File: config.mk
export PLATFORM = asap7
export DESIGN_NAME = swm_rx_adapter
export DESIGN_NICKNAME = d
export VERILOG_FILES = /design/src/rtl/swm_pkg.sv /design/src/rtl/swm_rx_fifo.sv /design/src/rtl/swm_rx_adapter.sv
export SDC_FILE = /design/constraint.sdc
export NUM_CORES = 2
export LEC_CHECK = 0
export ABC_AREA = 1
export BUFFER_PORTS_ARGS = -buffer_cell BUFx2_ASAP7_75t_R
export CAP_MARGIN = 10
export CORE_UTILIZATION = 55
export CORNER = TC
export DETAILED_ROUTE_END_ITERATION = 10
export PLACE_DENSITY = 0.8
export SYNTH_ARGS = -nofsm -noshare
export SYNTH_HDL_FRONTEND = slang
export SYNTH_SLANG_ARGS = --single-unit
File: constraint.sdc
# times in ps, capacitances in fF
create_clock -name clk_in_clk -period 440 [get_ports clk_in_clk]
set_clock_uncertainty 10 [all_clocks]
set_input_delay 22 -clock clk_in_clk [delete_from_list [all_inputs] [get_ports clk_in_clk]]
set_output_delay 22 -clock clk_in_clk [all_outputs]
set_load 3 [all_outputs]
File: src/rtl/swm_pkg.sv
// Shared types for the SerialLite III RX adapter: fill pattern,
// receive FSM states and the FIFO entry layout.
package swm_pkg;

    localparam logic [223:0] FILL_PATTERN = {28{8'hbc}};

    typedef enum logic [1:0] {
        IDLE,
        IN_PKT,
        DROP
    } rx_state_e;

    typedef struct packed {
        logic [31:0] data;
        logic        sop;
        logic        eop;
        logic        error;
    } rx_beat_t;

endpackage

File: src/rtl/swm_rx_fifo.sv
// Show-ahead FIFO of rx beats; head is readable combinationally
// and occupancy is exported so the writer can reserve a slot.
module swm_rx_fifo
    import swm_pkg::*;
#(
    parameter int FIFO_DEPTH = 64
) (
    input  logic                          clk_i,
    input  logic                          rst_ni,
    input  logic                          push_i,
    input  rx_beat_t                      wdata_i,
    input  logic                          pop_i,
    output rx_beat_t                      rdata_o,
    output logic                          valid_o,
    output logic [$clog2(FIFO_DEPTH):0]   count_o
);

    localparam int AW = $clog2(FIFO_DEPTH);

    rx_beat_t       mem_q [FIFO_DEPTH];
    logic [AW:0]    wr_q, wr_d;
    logic [AW:0]    rd_q, rd_d;
    logic           full;
    logic           do_push;
    logic           do_pop;

    assign count_o = wr_q - rd_q;
    assign valid_o = (count_o != '0);
    assign full    = (count_o == (AW+1)'(FIFO_DEPTH));
    assign do_push = push_i && !full;
    assign do_pop  = pop_i && valid_o;
    assign rdata_o = mem_q[rd_q[AW-1:0]];

    // Advance pointers on accepted push/pop.
    always_comb begin
        wr_d = wr_q;
        rd_d = rd_q;
        if (do_push) wr_d = wr_q + 1'b1;
        if (do_pop)  rd_d = rd_q + 1'b1;
    end

    // Pointer registers; reset empties the FIFO.
    always_ff @(posedge clk_i or negedge rst_ni) begin
        if (!rst_ni) begin
            wr_q <= '0;
            rd_q <= '0;
        end else begin
            wr_q <= wr_d;
            rd_q <= rd_d;
        end
    end

    // Storage array; contents are meaningless while empty.
    always_ff @(posedge clk_i) begin
        if (do_push) mem_q[wr_q[AW-1:0]] <= wdata_i;
    end

endmodule

File: src/rtl/swm_rx_adapter.sv
// SL3 RX burst to Avalon-ST packet adapter with framing FSM and stats.
// Optional fill-pattern check enabled by SWM_RX_PATTERN_CHECK_EN.
module swm_rx_adapter
    import swm_pkg::*;
#(
    parameter int FIFO_DEPTH = 64,
    parameter int CNT_W      = 16
) (
    input  logic             clk_in_clk,
    input  logic             reset_in_rst_n,
    input  logic [255:0]     data_rx,
    input  logic             valid_rx,
    input  logic             start_of_burst_rx,
    input  logic             end_of_burst_rx,
    input  logic [7:0]       sync_rx,
    input  logic [3:0]       error_rx,
    output logic [31:0]      avalonst_source_data,
    output logic             avalonst_source_valid,
    output logic             avalonst_source_startofpacket,
    output logic             avalonst_source_endofpacket,
    output logic             avalonst_source_error,
    input  logic             avalonst_source_ready,
    input  logic             clear_stats,
    output logic [CNT_W-1:0] overflow_count,
    output logic [CNT_W-1:0] framing_err_count,
    output logic [CNT_W-1:0] pattern_err_count,
    output logic [3:0]       link_err_sticky
);

    localparam int OCC_W = $clog2(FIFO_DEPTH) + 1;
    localparam logic [OCC_W-1:0] ROOM_LIM = OCC_W'(FIFO_DEPTH - 1);

    rx_state_e        state_q, state_d;
    rx_beat_t         wbeat;
    rx_beat_t         term;
    rx_beat_t         head;
    logic             push;
    logic             head_vld;
    logic             pop;
    logic [OCC_W-1:0] occ;
    logic             room;
    logic             pat_err;
    logic             beat_err;
    logic             ovf_inc;
    logic             frm_inc;
    logic             unused_bits;

    logic [CNT_W-1:0] ovf_cnt_q, ovf_cnt_d;
    logic [CNT_W-1:0] frm_cnt_q, frm_cnt_d;
    logic [3:0]       sticky_q, sticky_d;

    assign room     = (occ < ROOM_LIM);
    assign beat_err = (|error_rx) | pat_err;
    assign term     = '{data: 32'h0, sop: 1'b0, eop: 1'b1, error: 1'b1};

`ifdef SWM_RX_PATTERN_CHECK_EN
    logic [CNT_W-1:0] pat_cnt_q, pat_cnt_d;

    assign pat_err     = valid_rx && (data_rx[255:32] != FILL_PATTERN);
    assign unused_bits = ^sync_rx;

    // Saturating fill-pattern mismatch counter; clear wins.
    always_comb begin
        pat_cnt_d = pat_cnt_q;
        if (clear_stats)
            pat_cnt_d = '0;
        else if (pat_err && !(&pat_cnt_q))
            pat_cnt_d = pat_cnt_q + CNT_W'(1);
    end

    // Pattern counter register.
    always_ff @(posedge clk_in_clk or negedge reset_in_rst_n) begin
        if (!reset_in_rst_n) pat_cnt_q <= '0;
        else                 pat_cnt_q <= pat_cnt_d;
    end

    assign pattern_err_count = pat_cnt_q;
`else
    assign pat_err           = 1'b0;
    assign unused_bits       = ^{sync_rx, data_rx[255:32]};
    assign pattern_err_count = '0;
`endif

    // Framing FSM: decides push, terminator insertion and fault counts.
    always_comb begin
        state_d = state_q;
        push    = 1'b0;
        wbeat   = '0;
        ovf_inc = 1'b0;
        frm_inc = 1'b0;
        unique case (state_q)
            IDLE: begin
                if (valid_rx) begin
                    if (start_of_burst_rx) begin
                        if (room) begin
                            push  = 1'b1;
                            wbeat = '{data: data_rx[31:0], sop: 1'b1,
                                      eop: end_of_burst_rx,
                                      error: beat_err};
                            if (!end_of_burst_rx) state_d = IN_PKT;
                        end else begin
                            ovf_inc = 1'b1;
                            if (!end_of_burst_rx) state_d = DROP;
                        end
                    end else begin
                        frm_inc = 1'b1;
                    end
                end
            end
            IN_PKT: begin
                if (valid_rx) begin
                    if (start_of_burst_rx) begin
                        push    = 1'b1;
                        wbeat   = term;
                        frm_inc = 1'b1;
                        state_d = end_of_burst_rx ? IDLE : DROP;
                    end else if (room) begin
                        push  = 1'b1;
                        wbeat = '{data: data_rx[31:0], sop: 1'b0,
                                  eop: end_of_burst_rx,
                                  error: beat_err};
                        if (end_of_burst_rx) state_d = IDLE;
                    end else begin
                        push    = 1'b1;
                        wbeat   = term;
                        ovf_inc = 1'b1;
                        state_d = end_of_burst_rx ? IDLE : DROP;
                    end
                end
            end
            DROP: begin
                if (valid_rx && end_of_burst_rx) state_d = IDLE;
            end
            default: state_d = IDLE;
        endcase
    end

    // FSM state register.
    always_ff @(posedge clk_in_clk or negedge reset_in_rst_n) begin
        if (!reset_in_rst_n) state_q <= IDLE;
        else                 state_q <= state_d;
    end

    // Saturating counters and sticky link errors; clear wins.
    always_comb begin
        ovf_cnt_d = ovf_cnt_q;
        frm_cnt_d = frm_cnt_q;
        sticky_d  = sticky_q | error_rx;
        if (clear_stats) begin
            ovf_cnt_d = '0;
            frm_cnt_d = '0;
            sticky_d  = '0;
        end else begin
            if (ovf_inc && !(&ovf_cnt_q))
                ovf_cnt_d = ovf_cnt_q + CNT_W'(1);
            if (frm_inc && !(&frm_cnt_q))
                frm_cnt_d = frm_cnt_q + CNT_W'(1);
        end
    end

    // Status registers.
    always_ff @(posedge clk_in_clk or negedge reset_in_rst_n) begin
        if (!reset_in_rst_n) begin
            ovf_cnt_q <= '0;
            frm_cnt_q <= '0;
            sticky_q  <= '0;
        end else begin
            ovf_cnt_q <= ovf_cnt_d;
            frm_cnt_q <= frm_cnt_d;
            sticky_q  <= sticky_d;
        end
    end

    assign overflow_count    = ovf_cnt_q;
    assign framing_err_count = frm_cnt_q;
    assign link_err_sticky   = sticky_q;

    swm_rx_fifo #(
        .FIFO_DEPTH (FIFO_DEPTH)
    ) u_fifo (
        .clk_i   (clk_in_clk),
        .rst_ni  (reset_in_rst_n),
        .push_i  (push),
        .wdata_i (wbeat),
        .pop_i   (pop),
        .rdata_o (head),
        .valid_o (head_vld),
        .count_o (occ)
    );

    assign pop = head_vld && avalonst_source_ready;

    // Source side is forced low while the FIFO is empty.
    assign avalonst_source_valid         = head_vld;
    assign avalonst_source_data          = head_vld ? head.data : '0;
    assign avalonst_source_startofpacket = head_vld && head.sop;
    assign avalonst_source_endofpacket   = head_vld && head.eop;
    assign avalonst_source_error         = head_vld && head.error;

endmodule

Yosys cells after proc, flatten, opt, wreduce, memory -nomap -nowiden
Memories as Yosys holds them, arrays and structs flattened. Index checks and enable logic that the tools add are counted.

Input port bits: 275. Memory bits (read-only): 0. Memories: 1. Memory bits (writable): 2240. Output and inout port bits: 88. Latch bits: 0. Register bits after elaboration: 52. Logic and storage cells: 86.

Memories: u_fifo.mem_q (depth 64, bits a word 35, rd ports 1, clocked after Yosys merged registers in 0, write ports 1, RTL line swm_rx_fifo.sv:20) `rx_beat_t mem_q [FIFO_DEPTH];`.

Add/subtract/negate cells: 5. Mux-type cells: 43. Shifts and indexed selects: 0. Div/mod/pow operators: 0. Equality and inequality tests: 9. Multipliers: 0. Bitwise operators: 1. Reduce and logical (&&, ||, !) cells: 20. Order comparisons: 1.

Operators by type and width (number): $mux 35 (6); $pmux 35 s2 (1); $mux 16 (4); $add 16x1->16 const B (2); $mux 32 (1); $reduce_and 16->1 (2); $mux 2 (11); $mux 1 (15); $add 7x1->7 const B (2); $ne 2x2->1 const B (5); $logic_and 1x1->1 (9); $eq 7x7->1 const B (1); $lt 7x6->1 const B (1); $reduce_bool 7->1 (1); $sub 7x7->7 (1); $pmux 1 s2 (3); $pmux 2 s3 (1); $reduce_and 6->1 (1); $mux 4 (1); $ne 4x4->1 const B (1); $or 4x4->4 (1); $reduce_bool 2->1 (2); $reduce_or 4->1 (1); $logic_not 1->1 (3); other kinds (3) (3).

Depth between registers and ports, before layout
Depth after elaboration: 9. Gate-level depth with buffers: 17. Depth with buffers taken out: 14.

Cells and area by module
A second synthesis with hierarchy kept.

Cells, all modules: 17128. Area total of the unflattened synthesis: 2151.950 sq um.

By module, submodules not included: swm_rx_fifo (times used 1, sequential area each 658.491 sq um, cells an instance 16700, area each 2100.657 sq um); swm_rx_adapter (times used 1, sequential area each 14.405 sq um, cells an instance 428, area each 51.292 sq um).

Worst setup path after synthesis
OpenSTA, ideal clock, no wires.

Kind: register to register. Start: register u_fifo.rd_q[1]. End: memory u_fifo.mem_q[11][0] in the netlist's numbering. Data arrival time: 452.8 ps. Buffers on the path: 4. Slack: -44.2 ps. Library setup time: 21.4 ps. Clock period less this slack: 484.2 ps. Stages on the path, launching flop included: 17. Required time: 408.6 ps. Cells stage by stage: DFFASRHQNx1 > INVx1 > NOR2x1 > AOI21x1 > OAI21x1 > XOR2x2 > INVx1 > OR3x1 > NOR2x1 > NAND2x1 > OAI21x1 > BUFx2 > BUFx3 > BUFx2 > BUFx2 > OAI21x1 > OAI21x1.

Word-level cells in the longest chain between the ends: 9. Elaborated cells between the ends (all ways): 18. Those cells by class: 1 x add/sub; 1 x order compare; 1 x eq/ne; 13 x mux; 2 x reduce/logical.

RTL lines: from (decl) (RTL line swm_rx_fifo.sv:22) `logic [AW:0] rd_q, rd_d;`; from (signal assigned) (RTL line swm_rx_fifo.sv:49) `rd_q <= rd_d;`; $sub 7x7->7 * (RTL line swm_rx_fifo.sv:27) `assign count_o = wr_q - rd_q;`; $lt 7x6->1 (RTL line swm_rx_adapter.sv:52) `assign room = (occ < ROOM_LIM);`; $mux 1 (RTL line swm_rx_adapter.sv:95) `if (room) begin`; $mux 1 (RTL line swm_rx_adapter.sv:94) `if (start_of_burst_rx) begin`; $mux 1 (RTL line swm_rx_adapter.sv:93) `if (valid_rx) begin`; $pmux 1 s2 (RTL line swm_rx_adapter.sv:91) `unique case (state_q)`; $logic_and 1x1->1 (RTL line swm_rx_fifo.sv:30) `assign do_push = push_i && !full;`; $mux 1 (RTL line swm_rx_fifo.sv:55) `if (do_push) mem_q[wr_q[AW-1:0]] <= wdata_i;`; $mux 1 (not written as such) (RTL line swm_rx_fifo.sv:55); to (decl) (RTL line swm_rx_fifo.sv:20).

Mark *: on every way between the ends. The rest lies on a longest branch, timed or not.

Worst setup path after layout
Start: register u_fifo.rd_q[2]. End: output port avalonst_source_data[14].

Word-level cells in the longest chain between the ends: 3. Elaborated cells between the ends (all ways): 4. Those cells by class: 1 x add/sub; 1 x mux; 1 x reduce/logical; 1 x memory.

RTL lines: $sub 7x7->7 (RTL line swm_rx_fifo.sv:27); $reduce_bool 7->1 (RTL line swm_rx_fifo.sv:28) `assign valid_o = (count_o != '0);`; $mux 32 * (RTL line swm_rx_adapter.sv:195) `assign avalonst_source_data = head_vld ? head.data : '0;`; to (decl) (RTL line swm_rx_adapter.sv:17) `output logic [31:0] avalonst_source_data,`.

Marks and branches as above.

==> implementation parameters <==
Parameter                              Value

Clock tree
  TritonCTS clock tree ... built
  Num CTS Buffers ... 122
  Clock insertion delay at the later pin of the skew report ... 134 ps
  Clock slew seen by the registers of the worst setup and hold paths ... 21 ps
  CTS root buffer ... BUFx16f_ASAP7_75t_R
  Max H-tree Level ... 3
  CTS max path bufs ... 4
  TritonCTS sink count ... 2,292

Yosys
  Synth Warn # ... 1
  Count of mapped cells out of synthesis ... 13,600
  Biggest area contributors in the synthesized netlist ... DFFHQNx1_ASAP7_75t_R 37%, OAI21x1_ASAP7_75t_R 30%, OA21x2_ASAP7_75t_R 9.7%, INVx1_ASAP7_75t_R 5.9%, BUFx2_ASAP7_75t_R 4.0%
  Register bit count reported by yosys ... 2,292
  Avg Synthesized Cell Area ... 0.129 sq um
  Biggest area consumer among synthesized cells ... DFFHQNx1_ASAP7_75t_R
  Sequential area share after synthesis ... 0.384
  Top cell type's share of synthesized area ... 0.373
  Cell area after technology mapping ... 0.00175 sq mm
  Number of distinct library cell variants in the gate-level netlist after synthesis ... 40

GRT
  Number of global-route vias before repair ... 111,000
  First-pass GRT wire length ... 68,600 um
  Global route total overflow ... 0
  Maximum number of pins on one net before global-route repair ... 153
  Total routing usage reported by global routing ... 0.162

Min path
  Endpoint with the worst hold slack ... u_fifo.mem_q[50][10]
  Worst Hold Class ... in -> reg
  Number of instances on the worst hold path ... 9
  HP Start ... data_rx[7]

Routing
  Wire length on M4 ... 8850 um
  Vias per cell ... 8.91
  Final wirelength ... 48,500 um
  Mean routed wirelength per cell ... 3.30 um
  M3 Routed Length ... 23,100 um
  Number of optimization iterations in the first detailed-route pass ... 6
  Number of antenna-violating nets in the routed design ... 0
  Overall via count from detail_route ... 131,000
  Highest metal used ... M7
  DRC violations left ... 0
  Wire length on M2 ... 14,600 um
  Number of DRC markers in iteration 0 ... 2,777

Critical path
  Required time reported for the critical path endpoint ... 408 ps
  Critical register-to-register path endpoint ... u_fifo.mem_q[60][14]
  CP delay by family, top ... compound AO/OA/AOI/OAI gates
  Cell-by-cell trace of the critical path ... BUFx3, BUFx3, BUFx12f, AO221x1, OA21x2, OA21x2, OA21x2, OAI21x1, AOI21x1, BUFx3
  Number of buffers and inverters on the critical path ... 4
  R2R Path Start ... u_fifo.rd_q[1]
  Worst Setup Start Kind ... register
  R2R setup slack ... -74 ps
  Data arrival time of the critical path ... 631 ps
  Critical path class ... reg -> out
  Critical Path Fanout Max ... 146
  Cell with the biggest individual delay on the critical path ... AO221x1_ASAP7_75t_R
  Crit path largest cell delay ... 73 ps
  Element type at the critical path end ... primary output
  Worst R2R Path Depth ... 16

Outcome
  Outcome ... complete, but fails checks
  Violations in the final reports ... max-slew violations, negative setup slack

Timing
  Max Clk Rate ... 1510 MHz
  Setup_tns ... -121,297 ps
  Final hold violations ... 0
  Slew @ Worst Pin ... 381 ps
  Final Max Slew Viols ... 77
  Final Worst Setup Slack ... -223 ps
  Time the worst path needs with I/O delays and setup ... 663 ps
  Final worst path period share ... 1.51
  Number of setup violations in the final report ... 2,295
  Relative max-transition margin ... -0.190
  Setup repair after global routing missed its margin ... yes

Placed design
  HPWL after DPL ... 32,200 um
  Buffers on Ports ... 114
  Pre-CTS worst setup slack ... -46.1 ps
  Final GP Congestion ... 0.660

Final layout
  Net count reported at finish ... 14,200
  # diodes ... 0
  Highest-count cells in the layout ignoring fill and taps ... 4,459 x OAI21x1_ASAP7_75t_R, 2,308 x INVx1_ASAP7_75t_R, 2,240 x DFFHQNx1_ASAP7_75t_R
  Filler Cells Inserted ... 14,700
  Footprint of the multi-input gates ... 860 sq um
  Most common cell after layout, fill and taps aside ... OAI21x1_ASAP7_75t_R
  Area added between synthesis and finish ... 9.22%
  Fraction of layout instances using a drive strength above 1 ... 0.266
  Area used by sequential logic in the layout ... 673 sq um

Job
  Count of maximum capacitance violations ... 0

Power
  IR Drop Worst-Case VDD ... 0.00974 V
  Power density over the cells ... 12,800 mW/mm^2
  Leak ... 1990 nW

Floorplan
  DIE HEIGHT ... 58.4 um
  Core box area ... 0.00317 sq mm
  Initial core utilization ... 0.553
  Area of the die ... 0.00341 sq mm
  Number of top-level design ports ... 363
  Row count ... 208
  Die extent in x ... 58.4 um
==> flip-flops by register name, indices dropped and copies added, names as in the netlist <==
register           cells
framing_err_count     16
link_err_sticky        4
overflow_count        16
state_q                2
u_fifo.mem_q        2240
u_fifo.rd_q            7
u_fifo.wr_q            7
==> what timing repair did <==
| action | in CTS | in global routing |
|---|---|---|
| gates cloned | 10 | 20 |
| setup buffers | 15 | 16 |
| pin swaps | 26 | 85 |
| gates resized for setup | 117 | 130 |
| endpoints found under the hold margin | 2264 | 0 |
| setup endpoints to repair | 2284 | 2298 |
| hold buffers | 220 | 0 |
==> cell families (layout without fill, tap and decap cells) <==
logic type / after synthesis / in the layout / share of synthesized area
flip-flops: 2292 / 2292 / 0.384
adder cells (fa/ha/maj): 1 / 1 / 0.0000749
buffers and inverters: 3740 / 4161 / 0.125
XOR/XNOR: 24 / 24 / 0.00221
other: 2 / 68 / 0.0000499
AND/OR/NAND/NOR: 636 / 636 / 0.0353
AO/OA/AOI/OAI: 6888 / 6888 / 0.453
==> stage by stage <==
stage | hold slack (ps) | total power [mW] | area (sq um) | instances | util
after floorplan | -9.16 | 15.8 | 1770 | 13600 | -
final | 21.0 | 24.6 | 1910 | 14700 | 0.604
after global routing | 14.8 | 24.9 | 1910 | 14700 | 0.604
after detailed placement | 40.4 | 18.3 | 1810 | 14200 | 0.572
after CTS | 0.220 | 23.9 | 1900 | 14700 | 0.601
after global placement | 40.4 | 18.3 | 1810 | 14200 | 0.572
==> report_power, final <==
| group | internal, mW | switching, mW | total (mW) | leakage [nW] |
|---|---|---|---|---|
| Sequential | 6.56 | 0.0819 | 6.64 | 498 |
| Combinational | 5.12 | 7.29 | 12.4 | 1380 |
| Clock | 3.28 | 2.24 | 5.53 | 106 |
| Total | 15.0 | 9.61 | 24.6 | 1990 |
==> cell type report <==
class                      instances  share of cell area
multi-input combinational       7549               0.450
sequential                      2292               0.352
timing repair buffer            1556              0.0968
inverter                        2384              0.0552
clock buffer                     191              0.0338
tap                              626             0.00954
clock inverter                    30             0.00158
tie                               68             0.00155
==> cells in the mapped netlist, drive strengths merged <==
cell       count
AND2          75
AND3          85
AND4          66
AND5           1
AO21          52
AO22          98
AO221        459
AOI21        131
AOI211         1
AOI221         2
BUF         1356
DFFASRHQN     52
DFFHQN      2240
INV         2384
MAJ            1
NAND2        167
NAND3         15
NOR2         115
NOR3           7
OA21        1669
OA211         10
OA22           2
OA221          4
OAI21       4459
OAI22          1
OR3          104
OR4            1
TIEHI          1
TIELO          1
XNOR2          7
XOR2          17
==> metal layers <==
metal	vias to the layer above	track usage
M7	-	0.00610
M6	26	0.0000900
M5	34	0.0384
M4	965	0.0546
M3	11600	0.326
M2	72200	0.371
M1	46100	-
==> how the worst max path moves through the flow <==
stage                     slack (ps)           start  depth (start not counted)                  endpoint
after detailed placement         -46  u_fifo.rd_q[2]                         16      u_fifo.mem_q[28][19]
after global routing            -205  u_fifo.rd_q[2]                         10  avalonst_source_data[27]
after floorplan                  -26  u_fifo.rd_q[3]                         15       u_fifo.mem_q[0][31]
final                           -223  u_fifo.rd_q[2]                         10  avalonst_source_data[14]
after CTS                       -160  u_fifo.rd_q[0]                         13   avalonst_source_data[0]
after global placement           -45  u_fifo.rd_q[2]                         18      u_fifo.mem_q[25][20]
==> tightest hold or removal path: cells and delay by family <==
family | cells | cell delay, ps
buffers and inverters | 7 | 125
AND/OR/NAND/NOR | 1 | 12
AO/OA/AOI/OAI | 1 | 11
(Power assumes the default switching activity.)
